## src/rtl/wb_pkg.sv

```systemverilog
// Shared definitions for the Wishbone host initiator: default bus widths,
// FSM state encoding and the timeout counter width helper.
package wb_pkg;

  localparam int WB_AW = 32;
  localparam int WB_DW = 32;
  localparam int WB_SW = WB_DW / 8;

  typedef enum logic [1:0] {
    ST_IDLE = 2'd0,
    ST_BUS  = 2'd1,
    ST_RESP = 2'd2
  } wb_state_e;

  // A disabled timeout (0) still gets a 1-bit counter so the vector stays legal.
  function automatic int ctr_width(input int cycles);
    return (cycles > 0) ? $clog2(cycles + 1) : 1;
  endfunction

endpackage

```

## src/rtl/wb_timeout_ctr.sv

```systemverilog
// Strobe-cycle counter for the initiator: cleared on request accept, counts
// while enabled, flags the last permitted cycle. TIMEOUT_CYCLES=0 never expires.
module wb_timeout_ctr
  import wb_pkg::*;
#(
  parameter int TIMEOUT_CYCLES = 255
) (
  input  logic clk_i,
  input  logic rst_ni,
  input  logic clr_i,
  input  logic en_i,
  output logic expire_o
);

  localparam int CW = ctr_width(TIMEOUT_CYCLES);

  logic [CW-1:0] cnt_q;

  // Holding at the expiry value keeps the counter from ever wrapping.
  always_ff @(posedge clk_i or negedge rst_ni) begin
    if (!rst_ni) begin
      cnt_q <= '0;
    end else if (clr_i) begin
      cnt_q <= '0;
    end else if (en_i && !expire_o) begin
      cnt_q <= cnt_q + 1'b1;
    end
  end

  generate
    if (TIMEOUT_CYCLES == 0) begin : g_no_timeout
      assign expire_o = 1'b0;
    end else begin : g_timeout
      localparam logic [CW-1:0] LAST = CW'(TIMEOUT_CYCLES - 1);
      assign expire_o = en_i && (cnt_q == LAST);
    end
  endgenerate

endmodule

```

## src/rtl/wb_host_initiator.sv

```systemverilog
// Wishbone classic single-transfer initiator: one valid/ready request becomes one
// WB cycle and a one-cycle response pulse. Define WB_INIT_ERR_EN to add wbm_err_i.
module wb_host_initiator
  import wb_pkg::*;
#(
  parameter int AW             = WB_AW,
  parameter int DW             = WB_DW,
  parameter int TIMEOUT_CYCLES = 255
) (
  input  logic            wb_clk_i,
  input  logic            wb_rst_ni,
  input  logic            req_valid,
  output logic            req_ready,
  input  logic            req_we,
  input  logic [AW-1:0]   req_adr,
  input  logic [DW-1:0]   req_dat,
  input  logic [DW/8-1:0] req_sel,
  output logic            rsp_valid,
  output logic [DW-1:0]   rsp_dat,
  output logic            rsp_err,
  output logic            wbm_cyc_o,
  output logic            wbm_stb_o,
  output logic            wbm_we_o,
  output logic [DW/8-1:0] wbm_sel_o,
  output logic [AW-1:0]   wbm_adr_o,
  output logic [DW-1:0]   wbm_dat_o,
  input  logic            wbm_ack_i,
  input  logic [DW-1:0]   wbm_dat_i
`ifdef WB_INIT_ERR_EN
  ,
  input  logic            wbm_err_i
`endif
);

  wb_state_e       state_q;
  logic            cyc_q;
  logic            we_q;
  logic [AW-1:0]   adr_q;
  logic [DW-1:0]   dat_q;
  logic [DW/8-1:0] sel_q;
  logic            req_ready_q;
  logic            rsp_valid_q;
  logic [DW-1:0]   rsp_dat_q;
  logic            rsp_err_q;

  logic accept;
  logic bus_err;
  logic expire;

  assign accept = req_valid && req_ready_q;

`ifdef WB_INIT_ERR_EN
  assign bus_err = wbm_err_i;
`else
  assign bus_err = 1'b0;
`endif

  wb_timeout_ctr #(
    .TIMEOUT_CYCLES(TIMEOUT_CYCLES)
  ) u_timeout (
    .clk_i   (wb_clk_i),
    .rst_ni  (wb_rst_ni),
    .clr_i   (accept),
    .en_i    (state_q == ST_BUS),
    .expire_o(expire)
  );

  always_ff @(posedge wb_clk_i or negedge wb_rst_ni) begin
    if (!wb_rst_ni) begin
      // NOTE: the captured request fields are reset as well so every bus output is 0 out of reset.
      state_q     <= ST_IDLE;
      cyc_q       <= 1'b0;
      we_q        <= 1'b0;
      adr_q       <= '0;
      dat_q       <= '0;
      sel_q       <= '0;
      req_ready_q <= 1'b1;
      rsp_valid_q <= 1'b0;
      rsp_dat_q   <= '0;
      rsp_err_q   <= 1'b0;
    end else begin
      // NOTE: non-blocking assignments so every register updates from the same pre-edge values.
      case (state_q)
        ST_IDLE: begin
          if (accept) begin
            state_q     <= ST_BUS;
            req_ready_q <= 1'b0;
            cyc_q       <= 1'b1;
            we_q        <= req_we;
            adr_q       <= req_adr;
            dat_q       <= req_dat;
            sel_q       <= req_sel;
          end
        end
        ST_BUS: begin
          // Priority: bus error, then ack, then timeout (ack on the last cycle still succeeds).
          if (bus_err || wbm_ack_i || expire) begin
            state_q     <= ST_RESP;
            cyc_q       <= 1'b0;
            rsp_valid_q <= 1'b1;
            if (bus_err || !wbm_ack_i) begin
              rsp_err_q <= 1'b1;
              rsp_dat_q <= '0;
            end else begin
              rsp_err_q <= 1'b0;
              rsp_dat_q <= we_q ? '0 : wbm_dat_i;
            end
          end
        end
        ST_RESP: begin
          state_q     <= ST_IDLE;
          rsp_valid_q <= 1'b0;
          rsp_err_q   <= 1'b0;
          rsp_dat_q   <= '0;
          req_ready_q <= 1'b1;
        end
        default: begin
          state_q     <= ST_IDLE;
          cyc_q       <= 1'b0;
          rsp_valid_q <= 1'b0;
          rsp_err_q   <= 1'b0;
          rsp_dat_q   <= '0;
          req_ready_q <= 1'b1;
        end
      endcase
    end
  end

  assign req_ready = req_ready_q;
  assign rsp_valid = rsp_valid_q;
  assign rsp_dat   = rsp_dat_q;
  assign rsp_err   = rsp_err_q;
  assign wbm_cyc_o = cyc_q;
  assign wbm_stb_o = cyc_q;
  assign wbm_we_o  = we_q;
  assign wbm_sel_o = sel_q;
  assign wbm_adr_o = adr_q;
  assign wbm_dat_o = dat_q;

endmodule

```

## config.mk

```make
export PLATFORM = ihp-sg13g2
export DESIGN_NAME = wb_host_initiator
export DESIGN_NICKNAME = d
export VERILOG_FILES = /design/src/rtl/wb_pkg.sv /design/src/rtl/wb_timeout_ctr.sv /design/src/rtl/wb_host_initiator.sv
export SDC_FILE = /design/constraint.sdc
export NUM_CORES = 1
export LEC_CHECK = 0
export BUFFER_PORTS_ARGS = -buffer_cell sg13g2_buf_4
export CORE_MARGIN = 22
export CORE_UTILIZATION = 46
export CTS_CLUSTER_SIZE = 7
export DETAILED_ROUTE_END_ITERATION = 16
export PLACE_DENSITY = 0.77
export SLEW_MARGIN = 15
export SYNTH_ARGS = -nofsm -noshare
export SYNTH_HDL_FRONTEND = slang
export SYNTH_SLANG_ARGS = --single-unit
export TNS_END_PERCENT = 5
```

## constraint.sdc

```tcl
create_clock -name wb_clk_i -period 1.5 [get_ports wb_clk_i]
set_input_delay 0.225 -clock wb_clk_i [delete_from_list [all_inputs] [get_ports wb_clk_i]]
set_output_delay 0.225 -clock wb_clk_i [all_outputs]
set_load 0.005 [all_outputs]
```

==> results of run 1 <==
-- logic make-up (layout without fill, tap and decap cells) --
family | count (synthesis) | count (layout) | share of synthesized area (%)
AOI/OAI and AO/OA | 41 | 41 | 6.38
DFF | 115 | 115 | 64.4
xor gates and xnor gates | 7 | 7 | 1.16
and+or+nand+nor | 96 | 96 | 8.58
buffers and inverters | 63 | 474 | 5.20
muxes | 69 | 69 | 14.3
-- cell type report --
type	count	area [µm²]	area share, %
clock buffers	49	856	5.84
flip-flops and latches	115	5630	38.4
repair buffers	374	5230	35.7
inverters	38	207	1.41
multi-input cells	213	2660	18.2
clock inverters	13	70.8	0.483
-- registers in the layout, summed over array words and instances, names as in the netlist --
| name | count |
|---|---|
| rsp_dat | 32 |
| wbm_adr_o | 32 |
| wbm_dat_o | 32 |
| u_timeout.cnt_q | 8 |
| wbm_sel_o | 4 |
| state_q | 2 |
| req_ready | 1 |
| rsp_err | 1 |
| rsp_valid | 1 |
| wbm_cyc_o | 1 |
| wbm_we_o | 1 |
-- path summary, 6_finish.rpt --
kind                                          from       endpoint  cells past startpoint
worst min register to register           rsp_valid      rsp_valid                      2
worst max-delay path            u_timeout.cnt_q[3]    rsp_dat[16]                      6
worst min-delay path                 wbm_dat_i[16]    rsp_dat[16]                      3
worst max register to register  u_timeout.cnt_q[3]    rsp_dat[16]                      6
min in group asynchronous                wb_rst_ni  wbm_dat_o[20]                      2
max in group asynchronous                wb_rst_ni  wbm_dat_o[10]                      6
-- metrics by stage --
stage               hold slack [ps]  setup WS, ps  instance area, µm²  total power (µW)
finish                         20.6           205               14700             13300
global route                   3.29           104               14700             13900
CTS                          0.0785           214               14500             13100
detailed placement              286           154               12100             10400
global placement                278           221               12100             10300
floorplan                       269           367                8750              7970
-- Yosys cell counts --
| cell | n |
|---|---|
| dfrbpq_1 | 115 |
| mux2_1 | 69 |
| nand2_1 | 69 |
| inv_1 | 38 |
| a221oi_1 | 32 |
| buf_1 | 12 |
| buf_2 | 10 |
| nor2_1 | 10 |
| a21oi_1 | 4 |
| nor2b_1 | 4 |
| xor2_1 | 4 |
| buf_8 | 3 |
| nand4_1 | 3 |
| xnor2_1 | 3 |
| a21o_1 | 2 |
| and2_1 | 2 |
| nand3b_1 | 2 |
| nor3_1 | 2 |
| o21ai_1 | 2 |
| a21oi_2 | 1 |
| and3_1 | 1 |
| nand3_1 | 1 |
| nor4_1 | 1 |
| or4_1 | 1 |
-- power by group through the flow --
stage / logic [µW] / clock network [µW] / registers, µW
floorplan: 1390 / 0 / 6570
global placement: 3590 / 0 / 6700
detailed placement: 3680 / 0 / 6730
CTS: 3850 / 2570 / 6700
global route: 4200 / 2800 / 6860
finish: 3930 / 2620 / 6750
-- critical path: stages, from the launching register on --
cell and delay [ps]:
dfrbpq_1 210, nand4_1 140, or4_1 250, a21oi_2 190, buf_8 140, buf_1 110, a221oi_1 110
-- routing by layer --
| metal | global-route usage, % | up-vias | part of all wire, % |
|---|---|---|---|
| Metal5 | 0 | - | 0.011 |
| Metal4 | 1.09 | 2 | 5.3 |
| Metal3 | 13.0 | 164 | 34 |
| Metal2 | 29.3 | 2144 | 61 |
| Metal1 | - | 2248 | - |
-- placed cells by master, fill, tap and decap left out --
| cell type | n |
|---|---|
| a21oi_1 | 4 |
| nor3_1 | 2 |
| buf_8 | 21 |
| dfrbpq_1 | 115 |
| mux2_1 | 69 |
| a21oi_2 | 1 |
| nand3b_1 | 2 |
| a221oi_1 | 32 |
| buf_2 | 6 |
| nor4_1 | 1 |
| nor2b_1 | 4 |
| nand2_1 | 69 |
| dlygate4sd3_1 | 99 |
| and2_1 | 2 |
| nor2_1 | 10 |
| or4_1 | 1 |
| o21ai_1 | 2 |
| nand3_1 | 1 |
| a21o_1 | 2 |
| buf_1 | 54 |
| inv_1 | 51 |
| xnor2_1 | 3 |
| nand4_1 | 3 |
| and3_1 | 1 |
| buf_4 | 243 |
| xor2_1 | 4 |
==> results.py, run 1 <==
metrics = {
    "detailed_routing": {
        "wl_metal2_um": 16100,
        "post_drt_wl_per_cell_um": 33.1,
        "drt_iter0_markers": 264,
        "first_pass_iters": 4,
        "wl_metal3_um": 9070,
        "post-route-drc-count": 0,
        "routed_wl_um": 26600,
        "postRouteAntennaNets": 0,
        "vias": 4558,
        "post_drt_via_cell_ratio": 5.68,
        "wl_metal4_um": 1420,
    },
    "finish": {
        "antenna-diode-count": 0,
        "layout-drive-gt1-share_pct": 33.8,
        "fillCellCount": 648,
        "stdcell_count": 802,
        "post-route-util_pct": 78.2,
        "finalNetCount": 896,
        "area.growth.synth_to_final_pct": 67.5,
    },
    "global_route": {
        "grt_overflow_total": 0,
        "grt_pass1_vias": 4751,
        "grt_first_pass_wirelength_um": 37400,
        "grt_start_max_net_pins": 17,
        "grtUsageTotal_pct": 10.3,
        "antenna_found_initial": 0,
    },
    "place": {
        "dpl.cell_count": 641,
        "gp_congestion": 0.582,
        "dp_hpwl_um": 17800,
        "port_buffers": 210,
    },
    "synth": {
        "yosysTopAreaCell": "dfrbpq_1",
        "yosysWarnings": 1,
        "yosysSeqAreaShare_pct": 64.4,
        "yosysUniqueCellTypes": 24,
        "synthCells": 391,
        "netlist_area_um2": 8750,
        "netlist_top_cells_area": "dfrbpq_1 (64%), mux2_1 (14%), nand2_1 (5.7%)",
        "avgSynthCellArea_um2": 22.4,
        "synth-seq-cells": 115,
        "syn-num-nets": 496,
        "synth_top_area_share_pct": 64.4,
    },
    "timing": {
        "setup_tns_ps": 0,
        "fmax_mhz": 772,
        "drv_fanout": 1,
        "finalSetupViolations": 0,
        "fin_skew_ps": 13.9,
        "slew_violations": 0,
        "tightest_slew_ps": 269,
        "rsz0062_at_grt": "no",
        "layout_min_cycle_time_ps": 1300,
        "slew_headroom_pct": 89.3,
        "finalHoldViolCount": 0,
        "period_share_pct": 86.3,
    },
    "critical_path": {
        "r2r_setup_slack_ps": 200,
        "cp.arrival_ps": 1570,
        "startpoint_type": "register",
        "required_ps": 1780,
        "setup.worst_path.end_class": "register",
        "cp_max_fo": 8,
        "path_class": "register to register",
    },
    "floorplan": {
        "die_x_um": 182,
        "core_um2": 18700,
        "rows": 36,
        "dieArea_um2": 33100,
        "taps": 0,
        "io_pins": 211,
        "start_util_pct": 46.7,
        "die_y_um": 182,
    },
    "clock_tree": {
        "postCtsHoldBufs": 91,
        "numCtsBuffers": 49,
        "cts_setup_buffers": 0,
        "clock_latency_ps": 420,
        "cts_root_buffer": "buf_4",
        "htreeDepth": 5,
        "cts_resized": 0,
        "cts_tree": "built",
        "clk_pin_slew_ps": 40,
        "numClockSinks": 115,
        "clk_path_buf_depth": 3,
    },
    "power_and_ir_drop": {
        "power_frac_seq_pct": 50.8,
        "p_leak_uw": 0.425,
        "p_int_uw": 10200,
        "power_frac_clock_pct": 19.7,
        "ir_drop_mv": 14.2,
        "p_switching_uw": 3060,
        "sw_frac_of_total_pct": 23.0,
        "power_frac_comb_pct": 29.5,
        "powerDensity_nw_per_um2": 907,
    },
    "flow_run": {
        "drv_cap": 0,
    },
    "status": {
        "status": "finished, violations left",
        "violations": "max-fanout violations",
    },
    "hold_path": {
        "min_path_type": "primary input to register",
    },
}
No activity file was read; power rests on OpenSTA's default activity.
==> run 2: changes to the inputs <==
Settings changed: BUFFER_PORTS_ARGS -buffer_cell sg13g2_buf_4 to -buffer_cell sg13g2_buf_2, CORE_UTILIZATION 46 to 49, PLACE_DENSITY 0.77 to 0.81.
==> run 2 against run 1 <==
Against the previous run: the run still ends with max-fanout violations unresolved; sequential share of layout area up 3.5 points; clock skew is essentially flat; global-route usage is 0.68 points higher; flip-flop and latch count is the same; largest cell class unchanged; critical endpoint is now wbm_adr_o[15]; power is 5.5% lower.
==> results.py, run 2 (synthesized netlist as in run 1, its figures left out) <==
metrics = {
    "global_route": {
        "globalRoutemetal4Util_pct": 0.903,
        "gr-max-usage-layer": "Metal2",
        "grt_use_metal2_pct": 33.3,
        "antenna_found_initial": 0,
        "grtUsageTotal_pct": 11.0,
        "grt_overflow_total": 0,
        "grt_start_max_net_pins": 17,
        "grt_pass1_vias": 4741,
        "metal3_usage_pct": 12.6,
        "grt_first_pass_wirelength_um": 37600,
    },
    "status": {
        "status": "finished, violations left",
        "violations": "max-fanout violations",
    },
    "critical_path": {
        "cp-startpoint": "state_q[1]",
        "slowest_stage": "mux2_1",
        "r2r_cells": 6,
        "r2r-start": "state_q[1]",
        "path_class": "register to register",
        "r2r_setup_slack_ps": 190,
        "required_ps": 1800,
        "slowest_delay_ps": 240,
        "path_buf_inv": 4,
        "r2r-end": "wbm_adr_o[15]",
        "startpoint_type": "register",
        "crit_family": "buffers and inverters",
        "crit_chain": "inv_1 -> and3_1 -> buf_4 -> buf_1 -> buf_1 -> mux2_1",
        "cp_max_fo": 8,
        "setup.worst_path.end_class": "register",
        "cp.arrival_ps": 1620,
        "cp_common_cell": "buf_1",
    },
    "finish": {
        "finalNetCount": 891,
        "layout_commonest_cell": "buf_2",
        "stdcell_count": 797,
        "fillCellCount": 630,
        "multi_input_comb_area_um2": 2660,
        "regArea_um2": 5630,
        "final_cell_mix": "buf_2 (217), dfrbpq_1 (115), dlygate4sd3_1 (101), mux2_1 (69), nand2_1 (69)",
        "layout-drive-gt1-share_pct": 33.8,
        "area.growth.synth_to_final_pct": 53.6,
        "antenna-diode-count": 0,
    },
    "clock_tree": {
        "cts_resized": 0,
        "clk_path_buf_depth": 3,
        "htreeDepth": 5,
        "cts_setup_buffers": 0,
        "numClockSinks": 115,
        "clock_latency_ps": 430,
        "cts_tree": "built",
        "numCtsBuffers": 49,
        "clk_pin_slew_ps": 40,
        "cts_root_buffer": "buf_4",
    },
    "hold_path": {
        "min_path_type": "primary input to async pin",
    },
    "detailed_routing": {
        "postRouteAntennaNets": 0,
        "post-route-drc-count": 0,
        "first_pass_iters": 4,
        "post_drt_via_cell_ratio": 5.83,
        "wl_metal3_um": 8440,
        "wl_metal4_um": 1910,
        "vias": 4650,
        "routed_wl_um": 25900,
        "post_drt_wl_per_cell_um": 32.5,
        "drt_iter0_markers": 331,
        "wl_metal2_um": 15500,
    },
    "power_and_ir_drop": {
        "ir_drop_mv": 10.0,
        "powerDensity_nw_per_um2": 934,
        "p_leak_uw": 0.405,
    },
    "floorplan": {
        "die_y_um": 178,
        "die_x_um": 178,
        "taps": 0,
        "core_um2": 17700,
        "io_pins": 211,
        "start_util_pct": 49.6,
        "dieArea_um2": 31600,
        "rows": 35,
    },
    "timing": {
        "drv_fanout": 1,
        "fin_skew_ps": 13.6,
        "slew_violations": 0,
        "finalHoldViolCount": 0,
        "rsz0062_at_grt": "no",
        "period_share_pct": 87.6,
        "tightest_slew_ps": 238,
        "layout_min_cycle_time_ps": 1310,
        "slew_headroom_pct": 90.5,
        "finalSetupViolations": 0,
        "setup_tns_ps": 0,
        "fmax_mhz": 761,
    },
    "place": {
        "gp_congestion": 0.569,
        "port_buffers": 210,
        "dp_hpwl_um": 17100,
        "dpl.cell_count": 634,
    },
    "flow_run": {
        "drv_cap": 0,
    },
}
==> run 2: timing repair <==
action / 4_1_cts / 5_1_grt
hold endpoints to repair: 95 / 6
endpoints found under the setup margin: 0 / 0
hold buffers: 95 / 6
==> run 2: how the worst max path moves through the flow <==
| stage | cells past startpoint | slack [ps] | end |
|---|---|---|---|
| after CTS | 6 | 210 | wbm_adr_o[13] |
| after global placement | 6 | 250 | wbm_adr_o[16] |
| after floorplan | 6 | 370 | wbm_we_o |
| final | 6 | 190 | wbm_adr_o[15] |
| after global routing | 6 | 90 | wbm_adr_o[15] |
| after detailed placement | 7 | 150 | wbm_adr_o[13] |
==> run 2: through the flow <==
stage          setup WS, ps  area (µm²)  hold slack (ps)  power [µW]  utilization (%)
2_1_floorplan           367        8750              269        7970                -
3_3_place_gp            246       10900              290        9530             61.5
3_5_place_dp            146       10900              296        9670             61.6
4_1_cts                 215       13300           0.0121       12400             75.6
5_1_grt                94.0       13400             9.06       13100             76.1
6_report                186       13400             26.6       12600             76.1
==> run 2: layout make-up <==
class	count	area share (%)
Clock inverter	13	0.526
Clock buffer	49	6.37
Timing Repair Buffer	369	29.8
Multi-Input combinational cell	213	19.8
Sequential cell	115	41.9
Inverter	38	1.54
==> run 2: routing by layer <==
| metal | up-vias | share of wire, % |
|---|---|---|
| Metal1 | 2240 | - |
| Metal2 | 2201 | 60 |
| Metal3 | 207 | 33 |
| Metal4 | 2 | 7.4 |
| Metal5 | - | 0.0077 |
==> run 2: power by group <==
group,internal (µW),switching (µW),total [µW]
combinational,1860,1390,3250
sequential,6110,572,6680
clock,1610,1020,2630
total,9580,2980,12600
==> run 3: changes to the inputs <==
Settings changed: RECOVER_POWER set to 100.
==> run 3 against run 2 <==
Against the previous run: the run still ends with max-fanout violations unresolved; via count rose by 0.28%; combinational power fell by 9.2%; maximum frequency fell by 1.0%; first-iteration DRC count fell by 16%; critical path type unchanged.
==> results.py, run 3 (synthesized netlist as in run 1, its figures left out) <==
metrics = {
    "finish": {
        "post-route-util_pct": 74.8,
        "final_cell_mix": "buf_1 (165), dfrbpq_1 (115), buf_2 (103), dlygate4sd3_1 (101)",
        "finalNetCount": 891,
        "area.growth.synth_to_final_pct": 51.0,
        "layout_commonest_cell": "buf_1",
        "antenna-diode-count": 0,
        "layout-drive-gt1-share_pct": 19.2,
    },
    "timing": {
        "setup_tns_ps": 0,
        "finalSetupViolations": 0,
        "slew_headroom_pct": 89.5,
        "rsz0062_at_grt": "no",
        "fmax_mhz": 753,
        "holdWs_ps": 43.9,
        "drv_fanout": 1,
        "layout_min_cycle_time_ps": 1330,
        "finalHoldViolCount": 0,
        "setup_slack_ps": 172,
        "tightest_slew_ps": 264,
        "slew_violations": 0,
        "fin_skew_ps": 13.9,
        "period_share_pct": 88.5,
    },
    "clock_tree": {
        "cts_root_buffer": "buf_4",
        "cts_setup_buffers": 0,
        "clk_pin_slew_ps": 40,
        "cts_resized": 0,
        "cts_tree": "built",
        "htreeDepth": 5,
        "numClockSinks": 115,
        "clk_path_buf_depth": 3,
        "clock_latency_ps": 430,
        "numCtsBuffers": 49,
    },
    "global_route": {
        "antenna_found_initial": 0,
        "grt_overflow_total": 0,
        "grt_start_max_net_pins": 17,
        "grtUsageTotal_pct": 11.0,
        "grt_first_pass_wirelength_um": 37600,
        "grt_pass1_vias": 4741,
    },
    "floorplan": {
        "die_x_um": 178,
        "taps": 0,
        "rows": 35,
        "io_pins": 211,
        "start_util_pct": 49.6,
        "core_um2": 17700,
        "dieArea_um2": 31600,
        "die_y_um": 178,
    },
    "power_and_ir_drop": {
        "sw_frac_of_total_pct": 24.1,
        "p_leak_uw": 0.398,
        "powerDensity_nw_per_um2": 927,
        "ir_drop_mv": 10.8,
        "p_int_uw": 9290,
        "p_switching_uw": 2960,
        "power_frac_clock_pct": 21.5,
        "p_total_uw": 12200,
        "power_frac_comb_pct": 24.1,
        "power_frac_seq_pct": 54.4,
    },
    "critical_path": {
        "cp_common_cell": "buf_1",
        "startpoint_type": "register",
        "cp_max_fo": 8,
        "setup.worst_path.end_class": "register",
        "r2r_setup_slack_ps": 170,
        "required_ps": 1800,
        "path_class": "register to register",
        "crit_chain": "inv_1 -> and3_1 -> buf_1 -> buf_1 -> buf_1 -> mux2_1",
        "crit_family": "buffers and inverters",
        "slowest_delay_ps": 230,
        "path_buf_inv": 4,
        "slowest_stage": "mux2_1",
        "cp.arrival_ps": 1630,
    },
    "place": {
        "port_buffers": 210,
        "gp_congestion": 0.569,
        "pre_cts_ws_ps": 146,
        "dp_hpwl_um": 17100,
    },
    "flow_run": {
        "drv_cap": 0,
    },
    "detailed_routing": {
        "first_pass_iters": 4,
        "routed_wl_um": 25700,
        "drt_iter0_markers": 279,
        "post_drt_via_cell_ratio": 5.85,
        "vias": 4663,
        "post-route-drc-count": 0,
        "postRouteAntennaNets": 0,
        "post_drt_wl_per_cell_um": 32.3,
    },
    "status": {
        "violations": "max-fanout violations",
        "status": "finished, violations left",
    },
    "hold_path": {
        "min_path_type": "primary input to register",
    },
}
[run 3: layout make-up]
cell class,count,area (µm²)
Clock inverter,13,70.8
Clock buffer,49,856
Timing Repair Buffer,369,3780
Fill cell,715,4440
Multi-Input combinational cell,213,2660
Inverter,38,207
Sequential cell,115,5630
[run 3: worst register-to-register path, delay by kind of cell (launching register included)]
kind / cells / stage delay (ps)
mux: 1 / 230
simple gates: 1 / 160
buf+inv: 4 / 610
flops: 1 / 200
[run 3: metrics by stage]
step                      cell area (µm²)  cells
after detailed placement            10900    634
after global routing                13200    797
final                               13200    797
after global placement              10900    633
after floorplan                      8750    391
after CTS                           13300    791
[run 3: per-layer routing]
| metal | wire length, µm | GRT usage (%) | vias to the layer above |
|---|---|---|---|
| Metal1 | - | - | 2245 |
| Metal2 | 15400 | 33.3 | 2227 |
| Metal3 | 8420 | 12.6 | 189 |
| Metal4 | 1870 | 0.903 | 2 |
| Metal5 | 12 | 0 | - |
[run 3: power by group through the flow]
stage                     sequential, µW  clock, µW  combinational [µW]
after global placement              6630          0                2900
after global routing                6770       2810                3240
after floorplan                     6570          0                1390
after detailed placement            6660          0                3010
final                               6670       2630                2950
after CTS                           6640       2590                3170
[run 3: worst paths after layout]
kind / startpoint / end / cells past startpoint
min reg2reg: rsp_err / rsp_err / 2
min: wbm_ack_i / rsp_err / 3
max reg2reg: state_q[1] / wbm_adr_o[15] / 6
min in group asynchronous: wb_rst_ni / wbm_adr_o[12] / 1
max in group asynchronous: wb_rst_ni / wbm_dat_o[8] / 3
max: state_q[1] / wbm_adr_o[15] / 6
[run 3: repair_timing]
| action | in CTS | in global routing |
|---|---|---|
| hold endpoints to repair | 95 | 6 |
| setup endpoints to repair | 0 | 0 |
| hold buffers | 95 | 6 |
